<file path="config.mk">
export PLATFORM = asap7
export DESIGN_NAME = mem_access_controller
export DESIGN_NICKNAME = d
export VERILOG_FILES = /design/src/rtl/mem_access_controller.sv
export SDC_FILE = /design/constraint.sdc
export NUM_CORES = 1
export LEC_CHECK = 0
export BUFFER_PORTS_ARGS = -buffer_cell BUFx2_ASAP7_75t_R
export CAP_MARGIN = 20
export CORE_MARGIN = 1.2
export CORE_UTILIZATION = 55
export CORNER = BC
export CTS_CLUSTER_DIAMETER = 50
export DETAILED_ROUTE_END_ITERATION = 10
export PLACE_DENSITY = 0.89
export SLEW_MARGIN = 20
export SYNTH_ARGS = -nofsm -noshare
export SYNTH_HDL_FRONTEND = slang
export SYNTH_SLANG_ARGS = --single-unit
</file>
<file path="constraint.sdc">
# times in ps, capacitances in fF
create_clock -name clock -period 570 [get_ports clock]
set_input_delay 85.5 -clock clock [delete_from_list [all_inputs] [get_ports clock]]
set_output_delay 85.5 -clock clock [all_outputs]
set_load 0.5 [all_outputs]
</file>
<file path="src/rtl/mem_access_controller.sv">
// Requester-side sequencer for a 4K x 16 unified memory: turns single or burst
// load/store requests into memory cycles behind valid/ready handshakes.
module mem_access_controller #(
  parameter int                ADDR_W    = 12,
  parameter int                DATA_W    = 16,
  parameter int                LEN_W     = 5,
  parameter logic [ADDR_W-1:0] DATA_BASE = 'h800
) (
  input  logic              clock,
  input  logic              reset,
  input  logic              req_valid,
  output logic              req_ready,
  input  logic              req_write,
  input  logic [ADDR_W-1:0] req_addr,
  input  logic [LEN_W-1:0]  req_len,
  input  logic              wr_valid,
  output logic              wr_ready,
  input  logic [DATA_W-1:0] wr_data,
  output logic              rd_valid,
  input  logic              rd_ready,
  output logic [DATA_W-1:0] rd_data,
  output logic              busy,
  output logic              done,
  output logic              fault,
  output logic [ADDR_W-1:0] fault_addr,
  output logic [ADDR_W-1:0] mem_address,
  output logic [DATA_W-1:0] mem_data_in,
  output logic              mem_Write,
  output logic              mem_Read,
  input  logic [DATA_W-1:0] mem_data_out
);

  typedef enum logic [2:0] {
    S_IDLE,
    S_RD,
    S_RD_DRAIN,
    S_WR,
    S_DONE,
    S_FAULT
  } state_t;

  state_t              state_q, state_d;
  logic [ADDR_W-1:0]   cur_addr_q, cur_addr_d;
  logic [LEN_W-1:0]    remain_q, remain_d;
  logic [DATA_W-1:0]   rd_data_q, rd_data_d;
  logic                rd_valid_q, rd_valid_d;
  logic [ADDR_W-1:0]   fault_addr_q, fault_addr_d;

  logic [ADDR_W:0]     last_addr;
  logic                req_illegal;
  logic                last_word;
  logic                rd_capture;

  // The one-bit-wider sum exposes bursts that would wrap past the top of memory.
  assign last_addr   = {1'b0, req_addr} + (ADDR_W+1)'(req_len) - (ADDR_W+1)'(1);
  assign req_illegal = (req_len == '0)
                     || (last_addr > {1'b0, {ADDR_W{1'b1}}})
                     || (req_write && (req_addr < DATA_BASE));
  assign last_word   = (remain_q == LEN_W'(1));
  assign rd_capture  = !rd_valid_q || rd_ready;

  // NOTE: every output and *_d gets a default before the case so that no path
  // leaves a signal unassigned, which would otherwise infer a latch.
  always_comb begin
    state_d      = state_q;
    cur_addr_d   = cur_addr_q;
    remain_d     = remain_q;
    rd_data_d    = rd_data_q;
    rd_valid_d   = rd_valid_q;
    fault_addr_d = fault_addr_q;
    mem_Read     = 1'b0;
    mem_Write    = 1'b0;
    mem_address  = cur_addr_q;
    mem_data_in  = '0;
    wr_ready     = 1'b0;

    unique case (state_q)
      S_IDLE: begin
        if (req_valid) begin
          if (req_illegal) begin
            state_d      = S_FAULT;
            fault_addr_d = req_addr;
          end else begin
            cur_addr_d = req_addr;
            remain_d   = req_len;
            state_d    = req_write ? S_WR : S_RD;
          end
        end
      end

      S_RD: begin
        mem_Read = 1'b1;
        // A word is captured whenever the output register is empty or being emptied.
        if (rd_capture) begin
          rd_data_d  = mem_data_out;
          rd_valid_d = 1'b1;
          cur_addr_d = cur_addr_q + ADDR_W'(1);
          remain_d   = remain_q - LEN_W'(1);
          if (last_word) state_d = S_RD_DRAIN;
        end
      end

      S_RD_DRAIN: begin
        if (rd_ready) begin
          rd_valid_d = 1'b0;
          state_d    = S_DONE;
        end
      end

      S_WR: begin
        wr_ready    = 1'b1;
        mem_Write   = wr_valid;
        mem_data_in = wr_data;
        if (wr_valid) begin
          cur_addr_d = cur_addr_q + ADDR_W'(1);
          remain_d   = remain_q - LEN_W'(1);
          if (last_word) state_d = S_DONE;
        end
      end

      S_DONE:  state_d = S_IDLE;
      S_FAULT: state_d = S_IDLE;
      default: state_d = S_IDLE;
    endcase
  end

  // NOTE: sequential state uses non-blocking assignments so every flop samples
  // the pre-edge value of every other flop.
  always_ff @(posedge clock) begin
    if (reset) begin
      state_q      <= S_IDLE;
      cur_addr_q   <= '0;
      remain_q     <= '0;
      rd_data_q    <= '0;
      rd_valid_q   <= 1'b0;
      fault_addr_q <= '0;
    end else begin
      state_q      <= state_d;
      cur_addr_q   <= cur_addr_d;
      remain_q     <= remain_d;
      rd_data_q    <= rd_data_d;
      rd_valid_q   <= rd_valid_d;
      fault_addr_q <= fault_addr_d;
    end
  end

  assign req_ready  = (state_q == S_IDLE);
  assign busy       = (state_q != S_IDLE);
  assign done       = (state_q == S_DONE);
  assign fault      = (state_q == S_FAULT);
  assign rd_valid   = rd_valid_q;
  assign rd_data    = rd_data_q;
  assign fault_addr = fault_addr_q;

endmodule
</file>
# After elaboration in Yosys (flattened, before gate mapping)
# Cells that the tools add are included.
# classes
n_eq_ne	13
order_cmp	2
reduce_logical	15
n_mux	26
addsub	4
# op_table
operator	count
$mux W12	4
$pmux W12 S3	1
$mux W3	7
$mux W5	4
$mux W16	1
$pmux W5 S3	1
$ne A2 B2 Y1 const B	7
$add A12 B5 Y13	1
$gt A13 B12 Y1 const B	1
$sub A13 B1 Y13 const B	1
$add A12 B1 Y12 const B	1
$lt A12 B12 Y1 const B	1
$pmux W3 S4	1
$eq A3 B2 Y1 const B	2
$eq A3 B3 Y1 const B	2
$reduce_and A3 Y1	2
$reduce_and A6 Y1	1
$reduce_bool A3 Y1	2
$eq A5 B1 Y1 const B	1
$logic_not A5 Y1	1
$mux W1	5
$reduce_and A5 Y1	1
$sub A5 B1 Y5 const B	1
$eq A3 B1 Y1 const B	1
other kinds (8)	10
# word_totals
out_inout_bits	64
inputBits	55
reg_bits	49

# Logic depth before layout (Yosys ltp)
# Gate-level depths: netlist (run 1).
# logic_depth
ltp_word	8
ltp_mapped	8

# Worst setup path after synthesis (run 1)
# Ideal clock, no wire load.
# synth_path
kind	input to register
startpoint	input req_addr[11]
endpoint	register cur_addr_q[0], in the netlist mem_address[0]
setup_time_ps	15.1
path_stages	7
slack_ps	315.8
t_arrival_ps	239.1
cell_sequence	AND4x2 > AND5x2 > NOR2x1 > AOI21x1 > BUFx6f > OA21x2 > OA31x2
# synth_via
elab_chain_len	7
elab_cells_between_ends	9
cone_classes	add/sub: 2; order compare: 2; eq/ne: 1; reduce/logical: 4
# synth_lines
item	line_no	rtl
start: declaration	14	input logic [ADDR_W-1:0] req_addr,
$add A12 B5 Y13	55	assign last_addr = {1'b0, req_addr} + (ADDR_W+1)'(req_len) - (ADDR_W+1)'(1);
$sub A13 B1 Y13	55	
$gt A13 B12 Y1	57	|| (last_addr > {1'b0, {ADDR_W{1'b1}}})
$logic_or A1 B1 Y1	57	
$logic_or A1 B1 Y1 *	58	|| (req_write && (req_addr < DATA_BASE));
$ne A2 B2 Y1 (no line) *	n/a	
$reduce_and A5 Y1 (no line) *	n/a	
end signal: assignment	139	cur_addr_q <= cur_addr_d;
end: declaration	43	logic [ADDR_W-1:0] cur_addr_q, cur_addr_d;
# Every way passes the cells marked *; elsewhere a longest branch is shown, timed or not.
# A chain may end at the register's enable or synchronous reset.

# Worst setup path in the final report (run 1)
# layout_path
startpoint	register state_q[0]
endpoint	output mem_data_in[9]
# layout_via
elab_chain_len	2
# layout_lines
item	line_no	rtl
start: declaration	42	state_t state_q, state_d;
start signal: assignment	138	state_q <= state_d;
$eq A3 B2 Y1	77	unique case (state_q)
$mux W16	77	
end: declaration	27	output logic [DATA_W-1:0] mem_data_in,
# Every way passes these cells.

==> impl_metrics.toml, run 1 <==
[status]
status = "completed"

[timing]
max_freq_mhz = 3060
worstMarginPinSlew_ps = 198
final.min_clock_period_ps = 327
maxSlewHeadroom_pct = 38.1
setup-violations-final = 0
final_hold_viol_count = 0
drv_slew = 0
finClkSkew_ps = 5.33
tns_ps = 0
rsz0062_at_grt = "no"
post-route-period-util_pct = 57.3

[job]
max_cap_violations = 0

[power_and_ir_drop]
switching_share_pct = 36.9
internal-power_mw = 0.412
ir_drop_mv = 3.28
pwr-share-seq_pct = 37.9
p_clk_share_pct = 13.0
switchingPower_mw = 0.241
leakage_nw = 31.4
combPwrFrac_pct = 49.2
powerDensity_nw_per_um2 = 12700

[finish]
drive_above_1_share_pct = 45.5
syn_to_final_growth_pct = 23.0
fin_nets = 507
antenna_cells = 0
post-route-util_pct = 71.1
final_common_cell = "BUFx2"
final_cell_mix = "BUFx2 (123), INVx1 (52), DFFHQNx1 (49)"
final_cells = 515

[grt]
grt_pass1_vias = 3371
overflow = 0
grtUsageTotal_pct = 9.64
grt_max_degree = 47
grt_pass1_wl_mm = 1.59

[yosys]
synth_seq_area_share_pct = 34.2
yosys_warnings = 1
syn_inst = 349
synth_ff_type = "DFFHQNx1"
synth.distinct_cells = 33
synth_area_leaders = "DFFHQNx1 (34%), OA211x2 (10%), NAND2x1 (6.7%)"
yosys.area.top_type = "DFFHQNx1"
synth_nets = 404
syn_area_um2 = 41.8
post_synth.cell_area_avg_um2 = 0.120
synth_top_cell_area_share_pct = 34.2
synth-seq-cells = 49
async_reset_ff_share_pct = 0

[cts]
cts_root_buf = "BUFx2"
h-tree-depth = 2
cts_setup_buffers = 0
cts.sink_count = 49
hold_buffers = 0
clk_latency_ps = 43
cts_made_buffers = 5
ctsLongestPathBuffers = 2
clk_pin_slew_ps = 34
cts_tree = "done"
cts-resized-gates = 0

[critical_path]
worstPathMaxFanout = 18
endpoint_kind = "output port"
crit_type = "reg2out"
arrival_ps = 241
worstPathRequired_ps = 485
max_stage_delay_ps = 58
path_buf_inv = 2
cpMaxStageDelayCell = "AND3x1"
critPathTopFamily = "simple AND/OR/NAND/NOR gates"
crit_chain = "INVx1 -> AND3x1 -> AND2x2 -> BUFx2"
crit_path_start_kind = "register"

[detailed_routing]
route.detailed.drc = 0
vias_per_cell = 7.13
wl_um = 991
drt-pass1-iter-count = 3
vias = 3671
wl_per_cell_um = 1.92
antenna_left = 0
drt_iter0_drc = 142

[floorplanning]
die_area_um2 = 124
die_w_um = 11.1
core_um2 = 72.3
die_y_um = 11.1
core.rowCount = 31
ios = 119
initial_utilization_pct = 57.8

[place]
place.port_buffers = 118
routabilityCongestion = 0.528
dp_hpwl_um = 761
placedCellCount = 507

[hold_path]
hold_class = "reg2reg"
-- power groups by stage --
stage / logic, mW / registers (mW) / clock network, mW
final: 0.321 / 0.247 / 0.0846
after global routing: 0.336 / 0.250 / 0.0885
after CTS: 0.320 / 0.246 / 0.0848
after detailed placement: 0.318 / 0.252 / 0
after global placement: 0.314 / 0.251 / 0
after floorplan: 0.258 / 0.243 / 0
-- metrics by stage --
stage	power, mW	setup WS (ps)	hold slack (ps)	instance area (um2)
finish	0.652	243	52.2	51.4
global route	0.674	234	54.8	51.4
CTS	0.651	246	52.3	51.4
detailed placement	0.570	276	50.2	50.4
global placement	0.565	279	49.6	50.4
floorplan	0.501	316	46.5	41.8
-- synthesized netlist by cell type, types with 4 or more instances --
cell type and count:
BUFx2 17, OA211x2 36, INVx1 52, NAND2x1 32
AO32x1 14, OR3x1 20, OAI21x1 5, AND3x1 19
AO21x1 12, DFFHQNx1 49, NOR2x1 18, AOI21x1 7
OA21x2 7, AND2x2 26, OR4x1 4
-- worst register-to-register path: cells and delay by family (launching register included) --
family          cells  stage delay, ps
compound gates      3              99
flops               1              54
buf+inv             2              81
simple gates        1              34
-- flip-flops by register name, summed over array words and instances (netlist names) --
register	count
rd_valid	1
mem_address	12
fault_addr	12
remain_q	5
rd_data	16
state_q	3
-- path summary, 6_finish.rpt --
kind	startpoint	to	slack [ps]	cells past startpoint
setup / recovery	state_q[0]	mem_data_in[9]	243	4
hold / removal	mem_address[10]	mem_address[10]	52	1
setup reg to reg	state_q[0]	mem_address[8]	293	6
hold reg to reg	mem_address[10]	mem_address[10]	52	1
-- cell families after synthesis --
family / Yosys count / share of synthesized area [%]
and+or+nand+nor: 133 / 29.4
xor gates and xnor gates: 2 / 0.767
DFF: 49 / 34.2
AOI/OAI and AO/OA: 91 / 26.0
buffers and inverters: 74 / 9.72
-- layer usage --
| layer | wire, um | up-vias | share of wire (%) | GRT usage (%) |
|---|---|---|---|---|
| M4 | 130 | 75 | 13 | 2.96 |
| M6 | 0 | 0 | 0 | 0 |
| M5 | 73 | 0 | 7.4 | 4.17 |
| M2 | 350 | 1875 | 35 | 22.9 |
| M3 | 437 | 303 | 44 | 17.3 |
| M1 | - | 1418 | - | - |
| M7 | 0 | - | 0 | 0 |
-- layout make-up --
cell class              instances  area (um2)
flip-flops and latches         49        14.3
multi-input cells             226        23.5
repair buffers                118        8.60
fillers                       389        20.9
inverters                      52        2.27
clock inverters                 1      0.0729
clock buffers                   7       0.919
well taps                      62        1.81
(Power assumes the default switching activity.)
==> run 2, diff against run 1 <==
--- a/config.mk
+++ b/config.mk
@@ -8,11 +8,11 @@
 export BUFFER_PORTS_ARGS = -buffer_cell BUFx2_ASAP7_75t_R
 export CAP_MARGIN = 20
 export CORE_MARGIN = 1.2
-export CORE_UTILIZATION = 55
+export CORE_UTILIZATION = 46
 export CORNER = BC
 export CTS_CLUSTER_DIAMETER = 50
 export DETAILED_ROUTE_END_ITERATION = 10
-export PLACE_DENSITY = 0.89
+export PLACE_DENSITY = 0.8
 export SLEW_MARGIN = 20
 export SYNTH_ARGS = -nofsm -noshare
 export SYNTH_HDL_FRONTEND = slang
==> constraint.sdc (replaced) <==
# times in ps, capacitances in fF
create_clock -name clock -period 270 [get_ports clock]
set_input_delay 40.5 -clock clock [delete_from_list [all_inputs] [get_ports clock]]
set_output_delay 40.5 -clock clock [all_outputs]
set_load 0.5 [all_outputs]
==> impl_metrics.toml, run 2 (synthesis results as in run 1) <==
[detailed_routing]
dr_wl_m4_um = 176
antenna_left = 0
route.m3.wl_um = 450
route.detailed.drc = 0
wl_per_cell_um = 1.97
wl_m2_um = 359
vias = 3720
vias_per_cell = 7.05
drt_iter0_drc = 125
wl_mm = 1.04
drt-pass1-iter-count = 2

[floorplanning]
die_y_um = 11.9
initial_utilization_pct = 48.2
die_w_um = 11.9
ios = 119
die_area_um2 = 142
core.rowCount = 34
core_um2 = 86.8

[timing]
post-route-period-util_pct = 92.9
finClkSkew_ps = 4.69
rsz0062_at_grt = "no"
worstMarginPinSlew_ps = 77.8
setup_slack_ps = 19.1
setup-violations-final = 0
maxSlewHeadroom_pct = 75.7
final.min_clock_period_ps = 251
max_freq_mhz = 3990
hold-worst-slack_ps = 13.1
tns_ps = 0
final_hold_viol_count = 0
drv_slew = 0

[finish]
syn_to_final_growth_pct = 25.5
register_area_um2 = 14.3
largest_reg_flops = 16
multi_input_area_um2 = 23.5
antenna_cells = 0
final_common_cell = "BUFx2"
nFillCells = 499
final_area_um2 = 52.5
final_cell_mix = "BUFx2 (123), INVx1 (51), DFFHQNx1 (49)"
fin_nets = 514
drive_above_1_share_pct = 46.7

[cts]
ctsLongestPathBuffers = 2
h-tree-depth = 2
hold_buffers = 0
cts_root_buf = "BUFx2"
cts.sink_count = 49
clk_pin_slew_ps = 38
cts_tree = "done"
cts_setup_buffers = 0
cts_made_buffers = 5
clk_latency_ps = 43

[place]
placed_area_um2 = 51.2
routabilityCongestion = 0.570
dp_hpwl_um = 802
place.port_buffers = 118
pre_cts_slack_ps = 29.2

[power_and_ir_drop]
ir_drop_mv = 9.52
leakage_nw = 32.1
finalPower_mw = 1.39
powerDensity_nw_per_um2 = 26500

[grt]
grtUsageTotal_pct = 8.68
grt_pass1_vias = 3394
grt_pass1_wl_mm = 1.61
overflow = 0
grt_max_degree = 33

[critical_path]
crit_type = "reg2out"
worstPathMaxFanout = 18
endpoint_kind = "output port"
crit_path_start_kind = "register"
worstPathRequired_ps = 230
arrival_ps = 210

[hold_path]
hold_class = "in2reg"

[job]
max_cap_violations = 0

[status]
status = "completed"
==> run 2: cell count changes in the layout (fill, tap and decap cells not counted), sizes merged <==
cell	delta
BUF	+6
CKINVDC	+1
==> run 2: report_power, final <==
group	internal (mW)	switching [mW]	leakage [nW]
sequential	0.427	0.0870	7.98
clock	0.0829	0.102	0.850
combinational	0.358	0.333	23.2
total	0.868	0.522	32.1
==> run 2: area by class of cell <==
cell class / count / area share (%)
Multi-Input combinational cell: 226 / 44.8
Sequential cell: 49 / 27.2
Timing Repair Buffer: 125 / 17.6
Inverter: 52 / 4.36
Tap cell: 68 / 3.78
Clock buffer: 6 / 1.53
Clock inverter: 2 / 0.806
==> run 2: worst paths after layout <==
path,startpoint,to,slack (ps),cells past startpoint
max,state_q[1],mem_data_in[7],19,4
min,mem_data_out[8],rd_data[8],13,2
max reg2reg,mem_address[1],mem_address[11],39,6
min reg2reg,mem_address[10],mem_address[10],52,1
==> run 2: repair_timing <==
| item | in CTS | in global routing |
|---|---|---|
| resized for setup | 1 | 1 |
| hold endpoints to repair | 0 | 0 |
| pin swaps | 0 | 0 |
| endpoints found under the setup margin | 17 | 17 |
==> run 2: stage by stage <==
| stage | utilization [%] | instances |
|---|---|---|
| after floorplan | - | 349 |
| after global placement | 59.1 | 520 |
| after detailed placement | 59.1 | 520 |
| after CTS | 60.5 | 528 |
| after global routing | 60.5 | 528 |
| final | 60.5 | 528 |
==> run 2: critical path, stage by stage, from the launching register on <==
cell	delay [ps]
DFFHQNx1	59
INVx1	27
AND3x2	43
AND2x2	22
BUFx2	13
==> run 2: metal layers <==
metal  vias to the layer above  part of all wire, %  GRT usage, %
M7                           -                    0             0
M6                           0                    0             0
M5                           0                  5.2          2.63
M4                          58                   17          4.18
M3                         325                   43          16.1
M2                        1905                   35          19.6
M1                        1432                    -             -
==> run 3, diff against run 2 <==
--- a/config.mk
+++ b/config.mk
@@ -12,6 +12,7 @@
 export CORNER = BC
 export CTS_CLUSTER_DIAMETER = 50
 export DETAILED_ROUTE_END_ITERATION = 10
+export HOLD_SLACK_MARGIN = 15.0
 export PLACE_DENSITY = 0.8
 export SLEW_MARGIN = 20
 export SYNTH_ARGS = -nofsm -noshare
==> impl_metrics.toml, run 3 (synthesis results as in run 1) <==
[finish]
final_area_um2 = 54.0
final_cell_mix = "BUFx2 (144), INVx1 (51), DFFHQNx1 (49)"
nFillCells = 482
syn_to_final_growth_pct = 29.1
largest_reg_flops = 16
antenna_cells = 0
final_common_cell = "BUFx2"
fin_nets = 535
register_area_um2 = 14.3
multi_input_area_um2 = 23.5
drive_above_1_share_pct = 49.1

[detailed_routing]
route.detailed.drc = 0
antenna_left = 0
drt-pass1-iter-count = 2
vias = 3764
drt_iter0_drc = 99
wl_per_cell_um = 1.97
vias_per_cell = 6.86
wl_mm = 1.08

[timing]
setup-violations-final = 0
rsz0062_at_grt = "no"
maxSlewHeadroom_pct = 75.7
final.min_clock_period_ps = 251
worstMarginPinSlew_ps = 77.7
max_freq_mhz = 3980
setup_slack_ps = 18.9
final_hold_viol_count = 0
finClkSkew_ps = 5.10
drv_slew = 0
post-route-period-util_pct = 93.0
tns_ps = 0
hold-worst-slack_ps = 17.7

[critical_path]
crit_path_start_kind = "register"
path_buf_inv = 2
crit_type = "reg2out"
critPathTopFamily = "simple AND/OR/NAND/NOR gates"
cpMaxStageDelayCell = "DFFHQNx1"
max_stage_delay_ps = 60
worstPathMaxFanout = 18
arrival_ps = 211
timing.rr.start = "mem_address[1]"
endpoint_kind = "output port"
crit_chain = "INVx1 -> AND3x2 -> AND2x2 -> BUFx2"
crit_start = "state_q[1]"
worstPathRequired_ps = 230

[cts]
cts_root_buf = "BUFx2"
h-tree-depth = 2
cts_tree = "done"
cts_made_buffers = 5
ctsLongestPathBuffers = 2
cts.sink_count = 49
clk_pin_slew_ps = 38
cts_setup_buffers = 0
clk_latency_ps = 44

[floorplanning]
initial_utilization_pct = 48.2
core.rowCount = 34
ios = 119
core_um2 = 86.8
die_area_um2 = 142
die_w_um = 11.9
die_y_um = 11.9

[grt]
overflow = 0
grt_max_degree = 33
grtUsageTotal_pct = 8.95
grt_pass1_wl_mm = 1.66
grt_pass1_vias = 3485

[place]
dp_hpwl_um = 802
placed_area_um2 = 51.2
place.port_buffers = 118
pre_cts_slack_ps = 29.2
routabilityCongestion = 0.570

[hold_path]
hold_class = "in2reg"
min_from = "req_addr[0]"

[power_and_ir_drop]
leakage_nw = 33.0
ir_drop_mv = 9.61
combPwrFrac_pct = 50.0
p_clk_share_pct = 13.2
powerDensity_nw_per_um2 = 25900
switching_share_pct = 37.6
switchingPower_mw = 0.526
internal-power_mw = 0.873
pwr-share-seq_pct = 36.8

[job]
max_cap_violations = 0

[status]
status = "completed"
[run 3: changes by cell type in the layout (fill, tap and decap cells not counted)]
cell   before  now
BUFx2     123  144
[run 3: repair_timing]
item | CTS | global route
setup endpoints to repair | 17 | 17
endpoints found under the hold margin | 16 | 5
gates resized for setup | 1 | 1
hold buffers | 16 | 5
[run 3: metal layers]
metal | vias to the layer above | global-route usage, % | wire (um)
M1 | 1474 | - | -
M2 | 1915 | 19.8 | 369
M3 | 315 | 17.0 | 477
M4 | 60 | 4.12 | 176
M5 | 0 | 2.81 | 57
M6 | 0 | 0 | 0
M7 | - | 0 | 0
[run 3: path summary, 6_finish.rpt]
kind	end	cells past startpoint	slack (ps)
worst min register to register	mem_address[10]	1	52
worst max-delay path	mem_data_in[7]	4	19
worst min-delay path	fault_addr[0]	2	18
worst max register to register	mem_address[11]	6	40
[run 3: cell type report]
class	count	area share [%]
Timing Repair Buffer	146	19.9
Inverter	52	4.24
Clock inverter	2	0.783
Clock buffer	6	1.48
Tap cell	68	3.67
Sequential cell	49	26.5
Multi-Input combinational cell	226	43.5
[run 3: power by group through the flow]
stage | clock (mW) | sequential (mW) | combinational, mW
floorplan | 0 | 0.512 | 0.545
global placement | 0 | 0.523 | 0.682
detailed placement | 0 | 0.524 | 0.688
CTS | 0.186 | 0.513 | 0.696
global route | 0.193 | 0.520 | 0.732
finish | 0.185 | 0.514 | 0.700
[run 3: stage by stage]
stage               utilization [%]  cells  total power, mW
floorplan                         -    349             1.06
global placement               59.1    520             1.21
detailed placement             59.1    520             1.21
CTS                            61.8    544             1.39
global route                   62.3    549             1.45
finish                         62.3    549             1.40
